==> config.mk <==
export PLATFORM = ihp-sg13g2
export DESIGN_NAME = lsu
export DESIGN_NICKNAME = d
export VERILOG_FILES = /design/src/rtl/core_pkg.sv /design/src/rtl/lsu_align.sv /design/src/rtl/lsu.sv
export SDC_FILE = /design/constraint.sdc
export NUM_CORES = 1
export LEC_CHECK = 0
export BUFFER_PORTS_ARGS = -buffer_cell sg13g2_buf_4
export CORE_MARGIN = 24
export CORE_UTILIZATION = 50
export DETAILED_ROUTE_END_ITERATION = 10
export GPL_TIMING_DRIVEN = 0
export PLACE_DENSITY = 0.78
export SYNTH_ARGS = -nofsm -noshare
export SYNTH_HDL_FRONTEND = slang
export SYNTH_HIERARCHICAL = 1
export SYNTH_SLANG_ARGS = --single-unit
==> constraint.sdc <==
create_clock -name clk_i -period 2 [get_ports clk_i]
set_clock_uncertainty 0.05 [all_clocks]
set_input_delay 0.1 -clock clk_i [delete_from_list [all_inputs] [get_ports clk_i]]
set_output_delay 0.1 -clock clk_i [all_outputs]
set_load 0.03 [all_outputs]
==> src/rtl/core_pkg.sv <==
// Shared core definitions: RV32I load/store size codes, the LSU state
// encoding and the size/misalignment helpers used by the LSU.
package core_pkg;

  localparam logic [2:0] F3_B  = 3'b000;
  localparam logic [2:0] F3_H  = 3'b001;
  localparam logic [2:0] F3_W  = 3'b010;
  localparam logic [2:0] F3_BU = 3'b100;
  localparam logic [2:0] F3_HU = 3'b101;

  typedef enum logic [1:0] {
    IDLE = 2'b00,
    REQ  = 2'b01,
    WAIT = 2'b10
  } lsu_state_t;

  typedef enum logic [1:0] {
    SZ_B = 2'b00,
    SZ_H = 2'b01,
    SZ_W = 2'b10
  } lsu_size_t;

  // Undefined funct3 codes fall through to word accesses.
  function automatic lsu_size_t size_of(input logic [2:0] f3);
    lsu_size_t sz;
    case (f3)
      F3_B, F3_BU: sz = SZ_B;
      F3_H, F3_HU: sz = SZ_H;
      default:     sz = SZ_W;
    endcase
    return sz;
  endfunction

  function automatic logic misaligned(input logic [2:0] f3, input logic [1:0] lo);
    logic mis;
    case (size_of(f3))
      SZ_B:    mis = 1'b0;
      SZ_H:    mis = lo[0];
      default: mis = (lo != 2'b00);
    endcase
    return mis;
  endfunction

endpackage

==> src/rtl/lsu_align.sv <==
// Lane alignment for the LSU: store byte enables and data replication,
// load lane extraction with sign/zero extension.
module lsu_align
  import core_pkg::*;
(
  input  logic [2:0]  st_funct3,
  input  logic [1:0]  st_addr_lo,
  input  logic [31:0] st_wdata,
  output logic [3:0]  st_be,
  output logic [31:0] st_wdata_rep,
  input  logic [2:0]  ld_funct3,
  input  logic [1:0]  ld_addr_lo,
  input  logic [31:0] ld_word,
  output logic [31:0] ld_data
);

  logic [7:0]  byte_s;
  logic [15:0] half_s;
  logic        sign_s;

  // Store side: lane enables and replicated write data.
  always_comb begin
    st_be        = 4'b1111;
    st_wdata_rep = st_wdata;
    case (size_of(st_funct3))
      SZ_B: begin
        case (st_addr_lo)
          2'b00:   st_be = 4'b0001;
          2'b01:   st_be = 4'b0010;
          2'b10:   st_be = 4'b0100;
          default: st_be = 4'b1000;
        endcase
        st_wdata_rep = {4{st_wdata[7:0]}};
      end
      SZ_H: begin
        if (st_addr_lo[1]) begin
          st_be = 4'b1100;
        end else begin
          st_be = 4'b0011;
        end
        st_wdata_rep = {2{st_wdata[15:0]}};
      end
      default: begin
        st_be        = 4'b1111;
        st_wdata_rep = st_wdata;
      end
    endcase
  end

  // Load side: pick the addressed lane, then extend (funct3[2] marks unsigned).
  always_comb begin
    byte_s  = 8'h00;
    half_s  = 16'h0000;
    sign_s  = ~ld_funct3[2];
    ld_data = ld_word;
    case (ld_addr_lo)
      2'b00:   byte_s = ld_word[7:0];
      2'b01:   byte_s = ld_word[15:8];
      2'b10:   byte_s = ld_word[23:16];
      default: byte_s = ld_word[31:24];
    endcase
    if (ld_addr_lo[1]) begin
      half_s = ld_word[31:16];
    end else begin
      half_s = ld_word[15:0];
    end
    case (size_of(ld_funct3))
      SZ_B:    ld_data = {{24{sign_s & byte_s[7]}}, byte_s};
      SZ_H:    ld_data = {{16{sign_s & half_s[15]}}, half_s};
      default: ld_data = ld_word;
    endcase
  end

endmodule

==> src/rtl/lsu.sv <==
// RV32I load/store unit: IDLE/REQ/WAIT handshake FSM with registered memory
// interface. Define LSU_MISALIGN_CHECK_EN to trap misaligned accesses locally.
module lsu
  import core_pkg::*;
(
  input  logic        clk_i,
  input  logic        rst_i,
  input  logic        valid_i,
  output logic        ready_o,
  input  logic        load_i,
  input  logic        store_i,
  input  logic [2:0]  funct3_i,
  input  logic [31:0] addr_i,
  input  logic [31:0] wdata_i,
  output logic        done_o,
  output logic [31:0] rdata_o,
  output logic        misaligned_o,
  output logic        mem_req_o,
  output logic        mem_we_o,
  output logic [31:0] mem_addr_o,
  output logic [3:0]  mem_be_o,
  output logic [31:0] mem_wdata_o,
  input  logic        mem_gnt_i,
  input  logic        mem_rvalid_i,
  input  logic [31:0] mem_rdata_i
);

  lsu_state_t  state_r, state_nxt_s;
  logic        accept_s, mis_s, done_nxt_s, mis_nxt_s;
  logic        is_load_r, we_r, done_r, misaligned_r;
  logic [2:0]  funct3_r;
  logic [31:0] addr_r, wdata_r, rdata_r;
  logic [3:0]  be_r;
  logic [3:0]  be_s;
  logic [31:0] wdata_rep_s, rdata_ext_s;

  assign accept_s = valid_i && (state_r == IDLE) && (load_i ^ store_i);

`ifdef LSU_MISALIGN_CHECK_EN
  assign mis_s = misaligned(funct3_i, addr_i[1:0]);
`else
  assign mis_s = 1'b0;
`endif

  lsu_align u_align (
    .st_funct3    (funct3_i),
    .st_addr_lo   (addr_i[1:0]),
    .st_wdata     (wdata_i),
    .st_be        (be_s),
    .st_wdata_rep (wdata_rep_s),
    .ld_funct3    (funct3_r),
    .ld_addr_lo   (addr_r[1:0]),
    .ld_word      (mem_rdata_i),
    .ld_data      (rdata_ext_s)
  );

  // State register.
  always_ff @(posedge clk_i) begin
    if (rst_i) begin
      state_r <= IDLE;
    end else begin
      state_r <= state_nxt_s;
    end
  end

  // Next-state logic.
  always_comb begin
    state_nxt_s = state_r;
    case (state_r)
      IDLE: begin
        if (accept_s && !mis_s) begin
          state_nxt_s = REQ;
        end else begin
          state_nxt_s = IDLE;
        end
      end
      REQ: begin
        if (mem_gnt_i) begin
          state_nxt_s = is_load_r ? WAIT : IDLE;
        end else begin
          state_nxt_s = REQ;
        end
      end
      WAIT: begin
        if (mem_rvalid_i) begin
          state_nxt_s = IDLE;
        end else begin
          state_nxt_s = WAIT;
        end
      end
      default: state_nxt_s = IDLE;
    endcase
  end

  // Completion pulses for the following cycle.
  always_comb begin
    done_nxt_s = 1'b0;
    mis_nxt_s  = 1'b0;
    case (state_r)
      IDLE: begin
        done_nxt_s = accept_s && mis_s;
        mis_nxt_s  = accept_s && mis_s;
      end
      REQ:     done_nxt_s = mem_gnt_i && !is_load_r;
      WAIT:    done_nxt_s = mem_rvalid_i;
      default: done_nxt_s = 1'b0;
    endcase
  end

  // Operation capture, load result and output pulse registers.
  always_ff @(posedge clk_i) begin
    if (rst_i) begin
      is_load_r    <= 1'b0;
      we_r         <= 1'b0;
      funct3_r     <= 3'b000;
      addr_r       <= 32'h0000_0000;
      be_r         <= 4'b0000;
      wdata_r      <= 32'h0000_0000;
      rdata_r      <= 32'h0000_0000;
      done_r       <= 1'b0;
      misaligned_r <= 1'b0;
    end else begin
      if (accept_s) begin
        is_load_r <= load_i;
        we_r      <= store_i;
        funct3_r  <= funct3_i;
        addr_r    <= addr_i;
        be_r      <= be_s;
        wdata_r   <= wdata_rep_s;
      end
      if ((state_r == WAIT) && mem_rvalid_i) begin
        rdata_r <= rdata_ext_s;
      end
      done_r       <= done_nxt_s;
      misaligned_r <= mis_nxt_s;
    end
  end

  assign ready_o      = (state_r == IDLE);
  assign done_o       = done_r;
  assign misaligned_o = misaligned_r;
  assign rdata_o      = rdata_r;
  assign mem_req_o    = (state_r == REQ);
  assign mem_we_o     = we_r;
  assign mem_addr_o   = {addr_r[31:2], 2'b00};
  assign mem_be_o     = be_r;
  assign mem_wdata_o  = wdata_r;

endmodule
Word level (Yosys, flattened, before mapping). Index checks and enable logic that the tools add are counted.

Input bits: 106. Output and inout port bits: 105. Register bits: 108. Logic and storage cells: 58.

Bitwise operators: 4. Mux-type cells: 15. Reductions and logical operators: 16. Equal/unequal tests: 14.

Operators with widths (count): case mux 32 bit (2 select lines) (2); case mux 8 bit (3 select lines) (1); two-way mux 16 bit (1); equality test 3 bit (second input constant) (4); case mux 4 bit (3 select lines) (1); equality test 2 x 1 -> 1 bit (second input constant) (5); zero test 2 bit (5); case mux 2 bit (2 select lines) (2); case mux 4 bit (2 select lines) (1); OR reduction 2 bit (4); equality test 2 bit (second input constant) (3); equality test 3 x 1 -> 1 bit (second input constant) (2); zero test 3 bit (2); two-way mux 2 bit (3); case mux 2 bit (3 select lines) (1); logical AND 1 bit (4); two-way mux 4 bit (1); bitwise AND 1 bit (2); case mux 1 bit (2 select lines) (1); zero test 1 bit (1); two-way mux 1 bit (1); inverter 1 bit (1); XOR 1 bit (1).

Logic depth before layout (Yosys ltp). Gate-level depths: netlist of run 1.

Depth in word-level cells: 5. Depth in mapped cells: 8. Gate-level depth less buffers: 6.

Cells and area by module. Netlist of run 1, hierarchy kept.

By module, submodules not included: lsu (instances 1, seq. area each 5290.8 um^2, area each 9844.9 um^2, cells each 480); lsu_align (instances 1, seq. area each 0.0 um^2, area each 1966.2 um^2, cells each 196).

Worst setup path after synthesis of run 1. Ideal clock, no wire load.

Path type: register to register. Start: register addr_r[1]. End: register rdata_r[21], in the netlist rdata_o[21]. Buffers on the path: 3. Required time: 1828 ps. Library setup time: 122 ps. Stages on the path, launching flop included: 9. Clock period less this slack: 1164 ps. Data arrival time: 992 ps. Setup slack: 836 ps. Path through: dfrbpq_1 buf_16 mux2_1 a22oi_1 buf_4 buf_8 o21ai_1 mux2_1 nor2b_1.

Longest elaborated chain between the ends: 4. Elaborated cells on any way between the ends: 8. Those cells by class: 2 x eq/ne; 3 x mux; 2 x bitwise; 1 x reduce/logical.

Ends and longest elaborated chain: start, declared (RTL line lsu.sv:32) `logic [31:0] addr_r, wdata_r, rdata_r;`; start signal, assigned (RTL line lsu.sv:127) `addr_r <= addr_i;`; equality test 2 bit (tied with other cells) (RTL line lsu_align.sv:56) `case (ld_addr_lo)`; case mux 8 bit (3 select lines) (RTL line lsu_align.sv:56); bitwise AND 1 bit (RTL line lsu_align.sv:68) `SZ_B: ld_data = {{24{sign_s & byte_s[7]}}, byte_s};`; case mux 32 bit (2 select lines) * (RTL line lsu_align.sv:67) `case (size_of(ld_funct3))`; via rdata_ext_s[21] (RTL line lsu.sv:35) `logic [31:0] wdata_rep_s, rdata_ext_s;`; end signal, assigned (RTL line lsu.sv:132) `rdata_r <= rdata_ext_s;`; end, declared (RTL line lsu.sv:32).

The timed path passes the listed nets; every way through them passes the cells marked *. A chain may end at the register's enable or synchronous reset.

Final worst setup path of run 1.
Start: register addr_r[1]. End: register rdata_r[22], in the netlist rdata_o[22].

Same word-level chain as after synthesis.

==> results of run 1 <==
-- layer usage --
layer | GRT usage | vias up | share of wire
Metal2 | 0.2314 | 2387 | 0.52
Metal5 | 0 | - | 0.00081
Metal1 | - | 2983 | -
Metal3 | 0.1564 | 90 | 0.45
Metal4 | 0.002124 | 2 | 0.025
-- power by group through the flow --
stage | combinational (mW) | clock, mW | sequential [mW]
3_5_place_dp | 0.922 | 0 | 3.11
2_1_floorplan | 0.526 | 0 | 3.14
6_report | 0.956 | 1.82 | 3.08
4_1_cts | 0.952 | 1.85 | 3.08
5_1_grt | 1.03 | 1.92 | 3.09
3_3_place_gp | 0.888 | 0 | 3.11
-- sequential cells by signal (all words and copies together) (netlist names) --
name         cells
mem_we_o         1
addr_r          32
is_load_r        1
done_o           1
state_r          2
funct3_r         3
mem_be_o         4
mem_wdata_o     32
rdata_o         32
-- cells in the final DEF, fill, tap and decap left out, types with 4 or more instances in the layout --
master	netlist	final
a21o_1	15	15
a21oi_1	13	13
a22oi_1	15	15
and2_1	4	4
buf_1	64	107
buf_16	9	25
buf_2	8	8
buf_4	6	212
dfrbpq_1	108	108
dlygate4sd3_1	0	24
inv_1	20	24
mux2_1	120	120
nand2_1	28	28
nand2b_1	6	6
nand3_1	9	9
nor2b_1	196	196
o21ai_1	33	33
tiehi	1	108
-- critical path, cell delays in order, from the launching register on --
cell and delay [ps]:
dfrbpq_1 260, buf_16 110, buf_1 200, mux2_1 230, a22oi_1 90, buf_4 150, buf_8 80, buf_1 140
o21ai_1 90, mux2_1 130, nor2b_1 70
-- cell type report --
| cell class | instances | area [um2] |
|---|---|---|
| buffer | 88 | 1056 |
| multi-input combinational | 456 | 5323 |
| sequential | 108 | 5291 |
| fill | 1079 | 6156 |
| clock inverter | 4 | 21.77 |
| timing repair buffer | 273 | 3694 |
| clock buffer | 17 | 749.3 |
| inverter | 22 | 127.0 |
| tie | 111 | 805.6 |
-- per-stage QoR --
step,instance area [um2],hold slack (ps),std cells,power (mW),worst slack [ps]
final,17070,14.74,1079,5.860,272.5
after global routing,17070,1.723,1079,6.039,168.6
after CTS,17000,0.6413,1075,5.885,275.1
after detailed placement,15910,247.3,1034,4.033,300.5
after global placement,15590,244.7,991,3.998,705.5
after floorplan,12600,163.0,785,3.671,836.0
-- cell families (layout without fill, tap and decap cells) --
| logic type | after synthesis | in the layout | share of synthesized area |
|---|---|---|---|
| AND/OR/NAND/NOR | 256 | 256 | 0.1937 |
| multiplexers | 122 | 122 | 0.1893 |
| buffers and inverters | 110 | 404 | 0.1002 |
| flip-flops | 108 | 108 | 0.4479 |
| AO/OA/AOI/OAI | 77 | 77 | 0.06647 |
| other | 2 | 111 | 0.001229 |
| XOR/XNOR | 1 | 1 | 0.001229 |
-- final timing paths --
check                   start           to  slack [ps]  cells after the start
setup / recovery    addr_r[1]  rdata_o[22]         270                     10
hold / removal    funct3_i[1]  funct3_r[1]          10                      3
setup reg to reg    addr_r[1]  rdata_o[22]         270                     10
hold reg to reg     is_load_r   state_r[1]         290                      2
==> metrics.txt, run 1 <==
# TYPE chip_impl_metric gauge
chip_impl_metric{name="initial_utilization",unit=""} 0.5086
chip_impl_metric{name="synth.avg_cell_area",unit="um2"} 17.47
chip_impl_metric{name="seqPwrFrac",unit=""} 0.526
chip_impl_metric{name="timing.setup.tns",unit="ps"} 0
chip_impl_metric{name="buffer_ports.inserted",unit=""} 206
chip_impl_metric{name="detailroute.wirelength.metal3",unit="mm"} 13.41
chip_impl_metric{name="post_route_cells_drive_above_1_share",unit=""} 0.2354
chip_impl_metric{name="wire_length_of_the_first_global_routing_pass",unit="mm"} 43.89
chip_impl_metric{name="synth.yosys.seq_area_share",unit=""} 0.4479
chip_impl_metric{name="postRouteAntennaNets",unit=""} 0
chip_impl_metric{name="cts-hold-fix-buffers",unit=""} 20
chip_impl_metric{name="grt_max_degree",unit=""} 17
chip_impl_metric{name="worstSkewPairLatency",unit="ps"} 300
chip_impl_metric{name="post-route-period-util",unit=""} 0.8638
chip_impl_metric{name="core.rowCount",unit=""} 40
chip_impl_metric{name="num_io_pins",unit=""} 211
chip_impl_metric{name="detail_route.wl_per_cell",unit="um"} 27.49
chip_impl_metric{name="grt_antenna_before_repair",unit=""} 0
chip_impl_metric{name="slew_headroom",unit=""} 0.8188
chip_impl_metric{name="cts_buffer_depth",unit=""} 2
chip_impl_metric{name="pins_over_their_fanout_limit",unit=""} 1
chip_impl_metric{name="floorplan.die.height",unit="um"} 201.7
chip_impl_info{name="min-delay-path-class",value="in -> reg"} 1
chip_impl_metric{name="detail_route.drc_violations",unit=""} 0
chip_impl_metric{name="maxClockFrequency",unit="MHz"} 578.9
chip_impl_metric{name="first_global_vias",unit=""} 5898
chip_impl_metric{name="fraction_of_power_consumed_by_the_clock_network",unit=""} 0.311
chip_impl_metric{name="irDropWorstVdd",unit="mV"} 4.316
chip_impl_metric{name="htree_levels",unit=""} 4
chip_impl_info{name="synthMostInstantiatedCell",value="nor2b_1"} 1
chip_impl_metric{name="switchingPower",unit="mW"} 1.075
chip_impl_metric{name="dr_pass1_iterations",unit=""} 4
chip_impl_metric{name="inserted_clock_buffers",unit=""} 17
chip_impl_info{name="startpoint_type",value="register"} 1
chip_impl_metric{name="drt-total-wl",unit="mm"} 29.66
chip_impl_metric{name="ys_seq_elements",unit=""} 108
chip_impl_metric{name="vias_per_cell",unit=""} 5.062
chip_impl_metric{name="gpl.final_weighted_congestion",unit=""} 0.5468
chip_impl_metric{name="synth_top_area_share",unit=""} 0.4479
chip_impl_metric{name="clk_pin_slew",unit="ps"} 30
chip_impl_info{name="tritoncts",value="done"} 1
chip_impl_metric{name="ctsResizeCount",unit=""} 0
chip_impl_metric{name="cell_area_after_technology_mapping",unit="um2"} 11810
chip_impl_metric{name="yosys_warnings",unit=""} 4
chip_impl_metric{name="timing_max_transition_violations_final",unit=""} 0
chip_impl_metric{name="die_w",unit="um"} 201.7
chip_impl_metric{name="final_hold_vios",unit=""} 0
chip_impl_metric{name="cellPowerDensity",unit="nW/um2"} 343.4
chip_impl_info{name="failing_checks",value="max-fanout violations"} 1
chip_impl_metric{name="overall_via_count_from_detail_route",unit=""} 5462
chip_impl_metric{name="drt-initial-drc-count",unit=""} 243
chip_impl_metric{name="metal4_length",unit="um"} 742
chip_impl_metric{name="grt_overflow",unit=""} 0
chip_impl_metric{name="final_util",unit=""} 0.7349
chip_impl_metric{name="worstMarginPinSlew",unit="ps"} 454.3
chip_impl_info{name="post_synth_most_frequent_cells",value="nor2b_1 (196), mux2_1 (120), dfrbpq_1 (108), buf_1 (64), o21ai_1 (33)"} 1
chip_impl_metric{name="critPathRequiredTime",unit="ps"} 2120
chip_impl_metric{name="p_comb_frac",unit=""} 0.163
chip_impl_metric{name="cap_violations",unit=""} 0
chip_impl_metric{name="design.final.nets",unit=""} 1183
chip_impl_metric{name="timing.critical_path.fanout_max",unit=""} 8
chip_impl_metric{name="postCtsSetupRepairBufs",unit=""} 0
chip_impl_metric{name="coreArea",unit="um2"} 23220
chip_impl_metric{name="cts.sinks",unit=""} 108
chip_impl_metric{name="report.final.setup_viol",unit=""} 0
chip_impl_info{name="timing.setup.critical_path_class",value="reg -> reg"} 1
chip_impl_metric{name="timing.final.crit_period",unit="ps"} 1728
chip_impl_metric{name="power.static_leakage",unit="nW"} 529.3
chip_impl_info{name="ctsRootBufferMaster",value="buf_8"} 1
chip_impl_info{name="synth.largest_area_cell",value="dfrbpq_1"} 1
chip_impl_metric{name="switching_share",unit=""} 0.1835
chip_impl_info{name="synth.area.top_cells",value="dfrbpq_1 (45%), mux2_1 (18%), nor2b_1 (15%)"} 1
chip_impl_metric{name="grt_util_all_layers",unit=""} 0.09548
chip_impl_metric{name="count_of_distinct_cell_types_in_the_synthesized_netlist",unit=""} 33
chip_impl_info{name="critical_path.endpoint_type",value="register"} 1
chip_impl_metric{name="syn_to_final_growth",unit="%"} 44.50
chip_impl_metric{name="dieArea",unit="um2"} 40680
chip_impl_metric{name="tapCellCount",unit=""} 0
chip_impl_metric{name="place.detailed.hpwl",unit="mm"} 24.44
chip_impl_info{name="outcome",value="finished with violations"} 1
chip_impl_metric{name="wl_metal2",unit="mm"} 15.49
chip_impl_info{name="synth_ff_type",value="dfrbpq_1"} 1
chip_impl_metric{name="antenna-diode-count",unit=""} 0
chip_impl_metric{name="syn-instance-count",unit=""} 676
chip_impl_info{name="rsz_0062_raised_after_global_routing",value="no"} 1
chip_impl_metric{name="intPower",unit="mW"} 4.785
chip_impl_metric{name="critPathArrivalTime",unit="ps"} 1850
Note: power is estimated with default switching activity, not from simulation.
==> run 2: changes to the inputs <==
- GPL_ROUTABILITY_DRIVEN: not set -> 0
- PLACE_DENSITY: 0.78 -> 0.76
==> metrics.txt, run 2 (synthesized netlist as in run 1, its figures left out) <==
# TYPE chip_impl_metric gauge
chip_impl_metric{name="grt_antenna_before_repair",unit=""} 0
chip_impl_metric{name="place.detailed.hpwl",unit="mm"} 23.87
chip_impl_metric{name="worstMarginPinSlew",unit="ps"} 353.9
chip_impl_metric{name="intPower",unit="mW"} 4.794
chip_impl_metric{name="critPathRequiredTime",unit="ps"} 2140
chip_impl_metric{name="regArea",unit="um2"} 5291
chip_impl_metric{name="slew_headroom",unit=""} 0.8588
chip_impl_metric{name="cts_buffer_depth",unit=""} 2
chip_impl_metric{name="detail_route.wl_per_cell",unit="um"} 27.02
chip_impl_info{name="tritoncts",value="done"} 1
chip_impl_info{name="critical_path.endpoint_type",value="register"} 1
chip_impl_metric{name="final_util",unit=""} 0.7405
chip_impl_metric{name="switching_share",unit=""} 0.1835
chip_impl_metric{name="postCtsSetupRepairBufs",unit=""} 0
chip_impl_metric{name="post_layout_nonfiller_instances",unit=""} 1087
chip_impl_metric{name="antenna-diode-count",unit=""} 0
chip_impl_metric{name="wire_length_of_the_first_global_routing_pass",unit="mm"} 43.65
chip_impl_metric{name="fraction_of_power_consumed_by_the_clock_network",unit=""} 0.311
chip_impl_metric{name="buffer_ports.inserted",unit=""} 206
chip_impl_metric{name="timing.setup.tns",unit="ps"} 0
chip_impl_info{name="min-delay-path-class",value="in -> reg"} 1
chip_impl_metric{name="post-route-period-util",unit=""} 0.8310
chip_impl_metric{name="switchingPower",unit="mW"} 1.078
chip_impl_metric{name="postRouteAntennaNets",unit=""} 0
chip_impl_metric{name="irDropWorstVdd",unit="mV"} 10.31
chip_impl_info{name="failing_checks",value="max-fanout violations"} 1
chip_impl_metric{name="seqPwrFrac",unit=""} 0.525
chip_impl_metric{name="floorplan.die.height",unit="um"} 201.7
chip_impl_metric{name="cts.sinks",unit=""} 108
chip_impl_metric{name="maxClockFrequency",unit="MHz"} 601.7
chip_impl_metric{name="first_global_vias",unit=""} 5891
chip_impl_metric{name="timing_max_transition_violations_final",unit=""} 0
chip_impl_info{name="timing.rr.start",value="addr_r[1]"} 1
chip_impl_info{name="ctsRootBufferMaster",value="buf_8"} 1
chip_impl_metric{name="coreArea",unit="um2"} 23220
chip_impl_metric{name="drt-initial-drc-count",unit=""} 241
chip_impl_metric{name="timing.hold.ws",unit="ps"} 19.80
chip_impl_metric{name="reg2reg_slack",unit="ps"} 340
chip_impl_metric{name="clk_pin_slew",unit="ps"} 30
chip_impl_metric{name="design.final.nets",unit=""} 1191
chip_impl_metric{name="dieArea",unit="um2"} 40680
chip_impl_metric{name="post_place_instance_area",unit="um2"} 15910
chip_impl_metric{name="worst-r2r-cell-count",unit=""} 10
chip_impl_metric{name="cellPowerDensity",unit="nW/um2"} 341.4
chip_impl_metric{name="tapCellCount",unit=""} 0
chip_impl_metric{name="p_comb_frac",unit=""} 0.165
chip_impl_metric{name="dp_slack",unit="ps"} 348.6
chip_impl_metric{name="grt_util_all_layers",unit=""} 0.09600
chip_impl_info{name="timing.setup.critical_path_class",value="reg -> reg"} 1
chip_impl_metric{name="power.static_leakage",unit="nW"} 522.7
chip_impl_info{name="layout_commonest_cell",value="buf_4"} 1
chip_impl_info{name="rsz_0062_raised_after_global_routing",value="no"} 1
chip_impl_metric{name="cts-hold-fix-buffers",unit=""} 32
chip_impl_metric{name="ctsResizeCount",unit=""} 0
chip_impl_metric{name="placed_instance_count",unit=""} 1034
chip_impl_info{name="layout_common_cells",value="buf_4 (212), nor2b_1 (196), mux2_1 (120)"} 1
chip_impl_metric{name="worstSkewPairLatency",unit="ps"} 310
chip_impl_metric{name="final_hold_vios",unit=""} 0
chip_impl_metric{name="post_route_cells_drive_above_1_share",unit=""} 0.2337
chip_impl_info{name="startpoint_type",value="register"} 1
chip_impl_info{name="outcome",value="finished with violations"} 1
chip_impl_metric{name="fin_area",unit="um2"} 17200
chip_impl_metric{name="report.final.setup_viol",unit=""} 0
chip_impl_metric{name="vias_per_cell",unit=""} 5.087
chip_impl_metric{name="fill_cells",unit=""} 1072
chip_impl_metric{name="syn_to_final_growth",unit="%"} 45.61
chip_impl_metric{name="htree_levels",unit=""} 4
chip_impl_info{name="regToRegEndpoint",value="rdata_o[30]"} 1
chip_impl_metric{name="drt-total-wl",unit="mm"} 29.38
chip_impl_metric{name="final.setup.worst_slack",unit="ps"} 338.1
chip_impl_metric{name="overall_via_count_from_detail_route",unit=""} 5530
chip_impl_metric{name="cap_violations",unit=""} 0
chip_impl_metric{name="die_w",unit="um"} 201.7
chip_impl_info{name="timing.critical_path.from",value="addr_r[1]"} 1
chip_impl_metric{name="fin_total_pwr",unit="mW"} 5.872
chip_impl_metric{name="pins_over_their_fanout_limit",unit=""} 1
chip_impl_metric{name="critPathArrivalTime",unit="ps"} 1800
chip_impl_metric{name="initial_utilization",unit=""} 0.5086
chip_impl_info{name="endpoint",value="rdata_o[30]"} 1
chip_impl_metric{name="timing.final.crit_period",unit="ps"} 1662
chip_impl_metric{name="inserted_clock_buffers",unit=""} 17
chip_impl_metric{name="dr_pass1_iterations",unit=""} 5
chip_impl_metric{name="num_io_pins",unit=""} 211
chip_impl_metric{name="timing.critical_path.fanout_max",unit=""} 8
chip_impl_metric{name="detail_route.drc_violations",unit=""} 0
chip_impl_metric{name="grt_max_degree",unit=""} 17
chip_impl_metric{name="multiInputGateArea",unit="um2"} 5323
chip_impl_metric{name="core.rowCount",unit=""} 40
chip_impl_metric{name="grt_overflow",unit=""} 0
## run 2: how the worst min path moves through the flow
stage	from	end	depth (start not counted)
after detailed placement	mem_gnt_i	done_o	3
after CTS	addr_i[12]	addr_r[12]	3
after global placement	valid_i	state_r[0]	3
final	addr_i[23]	addr_r[23]	3
after global routing	addr_i[1]	addr_r[1]	3
after floorplan	valid_i	state_r[0]	2
## run 2: critical path, stage by stage (launching register included)
cell      delay, ps
dfrbpq_1        240
buf_16          100
buf_1           180
mux2_1          220
a22oi_1          90
buf_4           150
buf_8            80
buf_1           160
o21ai_1          80
mux2_1          120
nor2b_1          70
## run 2: per-layer routing
metal	GRT usage	up-vias	wire length, um
Metal5	0	-	0
Metal2	0.2426	2424	15810
Metal3	0.1505	103	12880
Metal1	-	3003	-
Metal4	0.0008496	0	685
## run 2: cell type report
| type | instances | area share |
|---|---|---|
| Clock buffer | 17 | 0.04357 |
| Tie cell | 111 | 0.04684 |
| Sequential cell | 108 | 0.3076 |
| Multi-Input combinational cell | 456 | 0.3095 |
| Timing Repair Buffer | 281 | 0.2224 |
| Clock inverter | 4 | 0.001266 |
| Inverter | 22 | 0.007385 |
| Buffer | 88 | 0.06140 |
## run 2: power by group through the flow
stage          Sequential (mW)  Clock, mW  Combinational, mW
6_report                  3.08       1.82              0.967
5_1_grt                   3.09       1.94               1.04
4_1_cts                   3.08       1.86              0.965
3_5_place_dp              3.11          0              0.921
3_3_place_gp              3.11          0              0.889
2_1_floorplan             3.14          0              0.526
==> run 3: changes to the inputs <==
- CORE_UTILIZATION: 50 -> 49
- PLACE_DENSITY: 0.76 -> 0.77
- clock period: 2 -> 1.3 ns (I/O delays scaled with it)
==> metrics.txt, run 3 (synthesized netlist as in run 1, its figures left out) <==
# TYPE chip_impl_metric gauge
chip_impl_info{name="outcome",value="finished with violations"} 1
chip_impl_info{name="failing_checks",value="max-fanout violations, negative setup slack"} 1
chip_impl_metric{name="placed_instance_count",unit=""} 1034
chip_impl_metric{name="inserted_clock_buffers",unit=""} 17
chip_impl_info{name="min-delay-path-class",value="in -> reg"} 1
chip_impl_metric{name="postRouteAntennaNets",unit=""} 0
chip_impl_metric{name="dr_pass1_iterations",unit=""} 4
chip_impl_metric{name="report.final.setup_viol",unit=""} 2
chip_impl_metric{name="grt_overflow",unit=""} 0
chip_impl_metric{name="maxClockFrequency",unit="MHz"} 763.3
chip_impl_metric{name="die_w",unit="um"} 203.3
chip_impl_metric{name="regArea",unit="um2"} 5298
chip_impl_metric{name="power.static_leakage",unit="nW"} 526.8
chip_impl_metric{name="overall_via_count_from_detail_route",unit=""} 5609
chip_impl_metric{name="grt_util_all_layers",unit=""} 0.09931
chip_impl_metric{name="intPower",unit="mW"} 7.473
chip_impl_metric{name="core.rowCount",unit=""} 40
chip_impl_metric{name="syn_to_final_growth",unit="%"} 50.45
chip_impl_metric{name="fraction_of_power_consumed_by_the_clock_network",unit=""} 0.306
chip_impl_metric{name="cts.sinks",unit=""} 108
chip_impl_metric{name="pins_over_their_fanout_limit",unit=""} 1
chip_impl_info{name="critPathTopFamily",value="buffers and inverters"} 1
chip_impl_metric{name="buffer_ports.inserted",unit=""} 206
chip_impl_metric{name="tapCellCount",unit=""} 0
chip_impl_metric{name="antenna-diode-count",unit=""} 0
chip_impl_metric{name="vias_per_cell",unit=""} 5.053
chip_impl_metric{name="fill_cells",unit=""} 997
chip_impl_metric{name="worstMarginPinSlew",unit="ps"} 279.7
chip_impl_metric{name="critPathArrivalTime",unit="ps"} 1440
chip_impl_metric{name="floorplan.die.height",unit="um"} 203.3
chip_impl_metric{name="cap_violations",unit=""} 0
chip_impl_metric{name="coreArea",unit="um2"} 23440
chip_impl_info{name="layout_commonest_cell",value="buf_4"} 1
chip_impl_metric{name="final_util",unit=""} 0.7581
chip_impl_metric{name="p_comb_frac",unit=""} 0.176
chip_impl_metric{name="design.final.nets",unit=""} 1214
chip_impl_metric{name="critPathMaxStageDelay",unit="ps"} 220
chip_impl_metric{name="wire_length_of_the_first_global_routing_pass",unit="mm"} 45.47
chip_impl_metric{name="post_place_instance_area",unit="um2"} 15910
chip_impl_metric{name="initial_utilization",unit=""} 0.5039
chip_impl_metric{name="slew_headroom",unit=""} 0.8884
chip_impl_metric{name="switching_share",unit=""} 0.1844
chip_impl_metric{name="critPathRequiredTime",unit="ps"} 1430
chip_impl_metric{name="seqPwrFrac",unit=""} 0.518
chip_impl_metric{name="grt_max_degree",unit=""} 17
chip_impl_metric{name="htree_levels",unit=""} 4
chip_impl_metric{name="post_route_cells_drive_above_1_share",unit=""} 0.2559
chip_impl_metric{name="detail_route.drc_violations",unit=""} 0
chip_impl_metric{name="dieArea",unit="um2"} 41310
chip_impl_info{name="ctsRootBufferMaster",value="buf_8"} 1
chip_impl_metric{name="worstSkewPairLatency",unit="ps"} 300
chip_impl_metric{name="fin_area",unit="um2"} 17770
chip_impl_metric{name="switchingPower",unit="mW"} 1.689
chip_impl_metric{name="post_layout_nonfiller_instances",unit=""} 1110
chip_impl_metric{name="cellPowerDensity",unit="nW/um2"} 515.6
chip_impl_metric{name="final_hold_vios",unit=""} 0
chip_impl_metric{name="timing_max_transition_violations_final",unit=""} 0
chip_impl_info{name="crit_path_top_delay_cell",value="dfrbpq_2"} 1
chip_impl_metric{name="drt-initial-drc-count",unit=""} 260
chip_impl_info{name="timing.setup.critical_path_class",value="reg -> reg"} 1
chip_impl_info{name="tritoncts",value="done"} 1
chip_impl_info{name="startpoint_type",value="register"} 1
chip_impl_metric{name="detail_route.wl_per_cell",unit="um"} 27.50
chip_impl_metric{name="place.detailed.hpwl",unit="mm"} 24.77
chip_impl_metric{name="path_buf_inv",unit=""} 4
chip_impl_metric{name="clk_pin_slew",unit="ps"} 30
chip_impl_info{name="critical_path.endpoint_type",value="register"} 1
chip_impl_metric{name="drt-total-wl",unit="mm"} 30.53
chip_impl_metric{name="timing.final.crit_period",unit="ps"} 1310
chip_impl_info{name="crit_chain",value="buf_8, mux2_1, and2_1, a22oi_1, buf_4, buf_8, buf_16, o21ai_1, mux2_1, nor2b_1"} 1
chip_impl_metric{name="num_io_pins",unit=""} 211
chip_impl_info{name="rsz_0062_raised_after_global_routing",value="yes"} 1
chip_impl_metric{name="timing.critical_path.fanout_max",unit=""} 8
chip_impl_info{name="layout_common_cells",value="buf_4 (219), nor2b_1 (190), mux2_1 (120)"} 1
chip_impl_metric{name="cts_buffer_depth",unit=""} 2
chip_impl_metric{name="post-route-period-util",unit=""} 1.008
chip_impl_metric{name="first_global_vias",unit=""} 6028
chip_impl_metric{name="multiInputGateArea",unit="um2"} 5345
chip_impl_metric{name="irDropWorstVdd",unit="mV"} 17.19
chip_impl_metric{name="final.setup.worst_slack",unit="ps"} -10.18
chip_impl_metric{name="grt_antenna_before_repair",unit=""} 0
[run 3: cell types whose count changed in the layout (fill, tap and decap cells not counted), sizes merged]
cell / previous run / this run
buf: 354 / 369
dlygate4sd3: 32 / 40
[run 3: final cells by class]
class	count	share of cell area
multi-input combinational	456	0.3008
tie	111	0.04533
clock buffer	17	0.04217
inverter	22	0.007351
clock inverter	4	0.001225
buffer	88	0.06106
timing repair buffer	304	0.2439
sequential	108	0.2981
[run 3: repair_timing]
action	CTS	global route
endpoints found under the hold margin	40	0
endpoints found under the setup margin	88	85
hold buffers	40	0
resized for setup	31	22
setup buffers	10	6
pin swaps	2	14
[run 3: path summary, 6_finish.rpt]
path                   start     endpoint  slack (ps)  cells after the start
setup / recovery   addr_r[1]  rdata_o[25]         -10                     10
hold / removal        load_i    is_load_r          30                      4
setup reg to reg   addr_r[1]  rdata_o[25]         -10                     10
hold reg to reg   state_r[1]   state_r[0]         280                      1
[run 3: layer usage]
| metal | track usage | wire length [um] |
|---|---|---|
| Metal2 | 0.2500 | 16300 |
| Metal3 | 0.1567 | 13400 |
| Metal4 | 0.0005288 | 833 |
| Metal5 | 0 | 0 |
[run 3: power by group through the flow]
stage               combinational (mW)  sequential (mW)  clock, mW
global route                      1.72             4.76       2.97
global placement                  1.36             4.79          0
CTS                               1.57             4.75       2.86
floorplan                        0.810             4.84          0
detailed placement                1.42             4.79          0
finish                            1.61             4.75       2.81
[run 3: worst min-delay path, stage by stage]
cell	delay (ps)
buf_4	70
nand2b_1	80
o21ai_1	60
o21ai_1	40
[run 3: through the flow]
step	hold slack [ps]	TNS [ps]	setup slack (ps)	power [mW]
4_1_cts	0.7405	-69.63	-19.56	9.175
6_report	26.67	-12.64	-10.18	9.163
3_3_place_gp	213.6	0	11.71	6.150
3_5_place_dp	214.6	-13230	-398.5	6.208
5_1_grt	10.49	-943.6	-74.85	9.454
2_1_floorplan	128.0	0	136.0	5.647
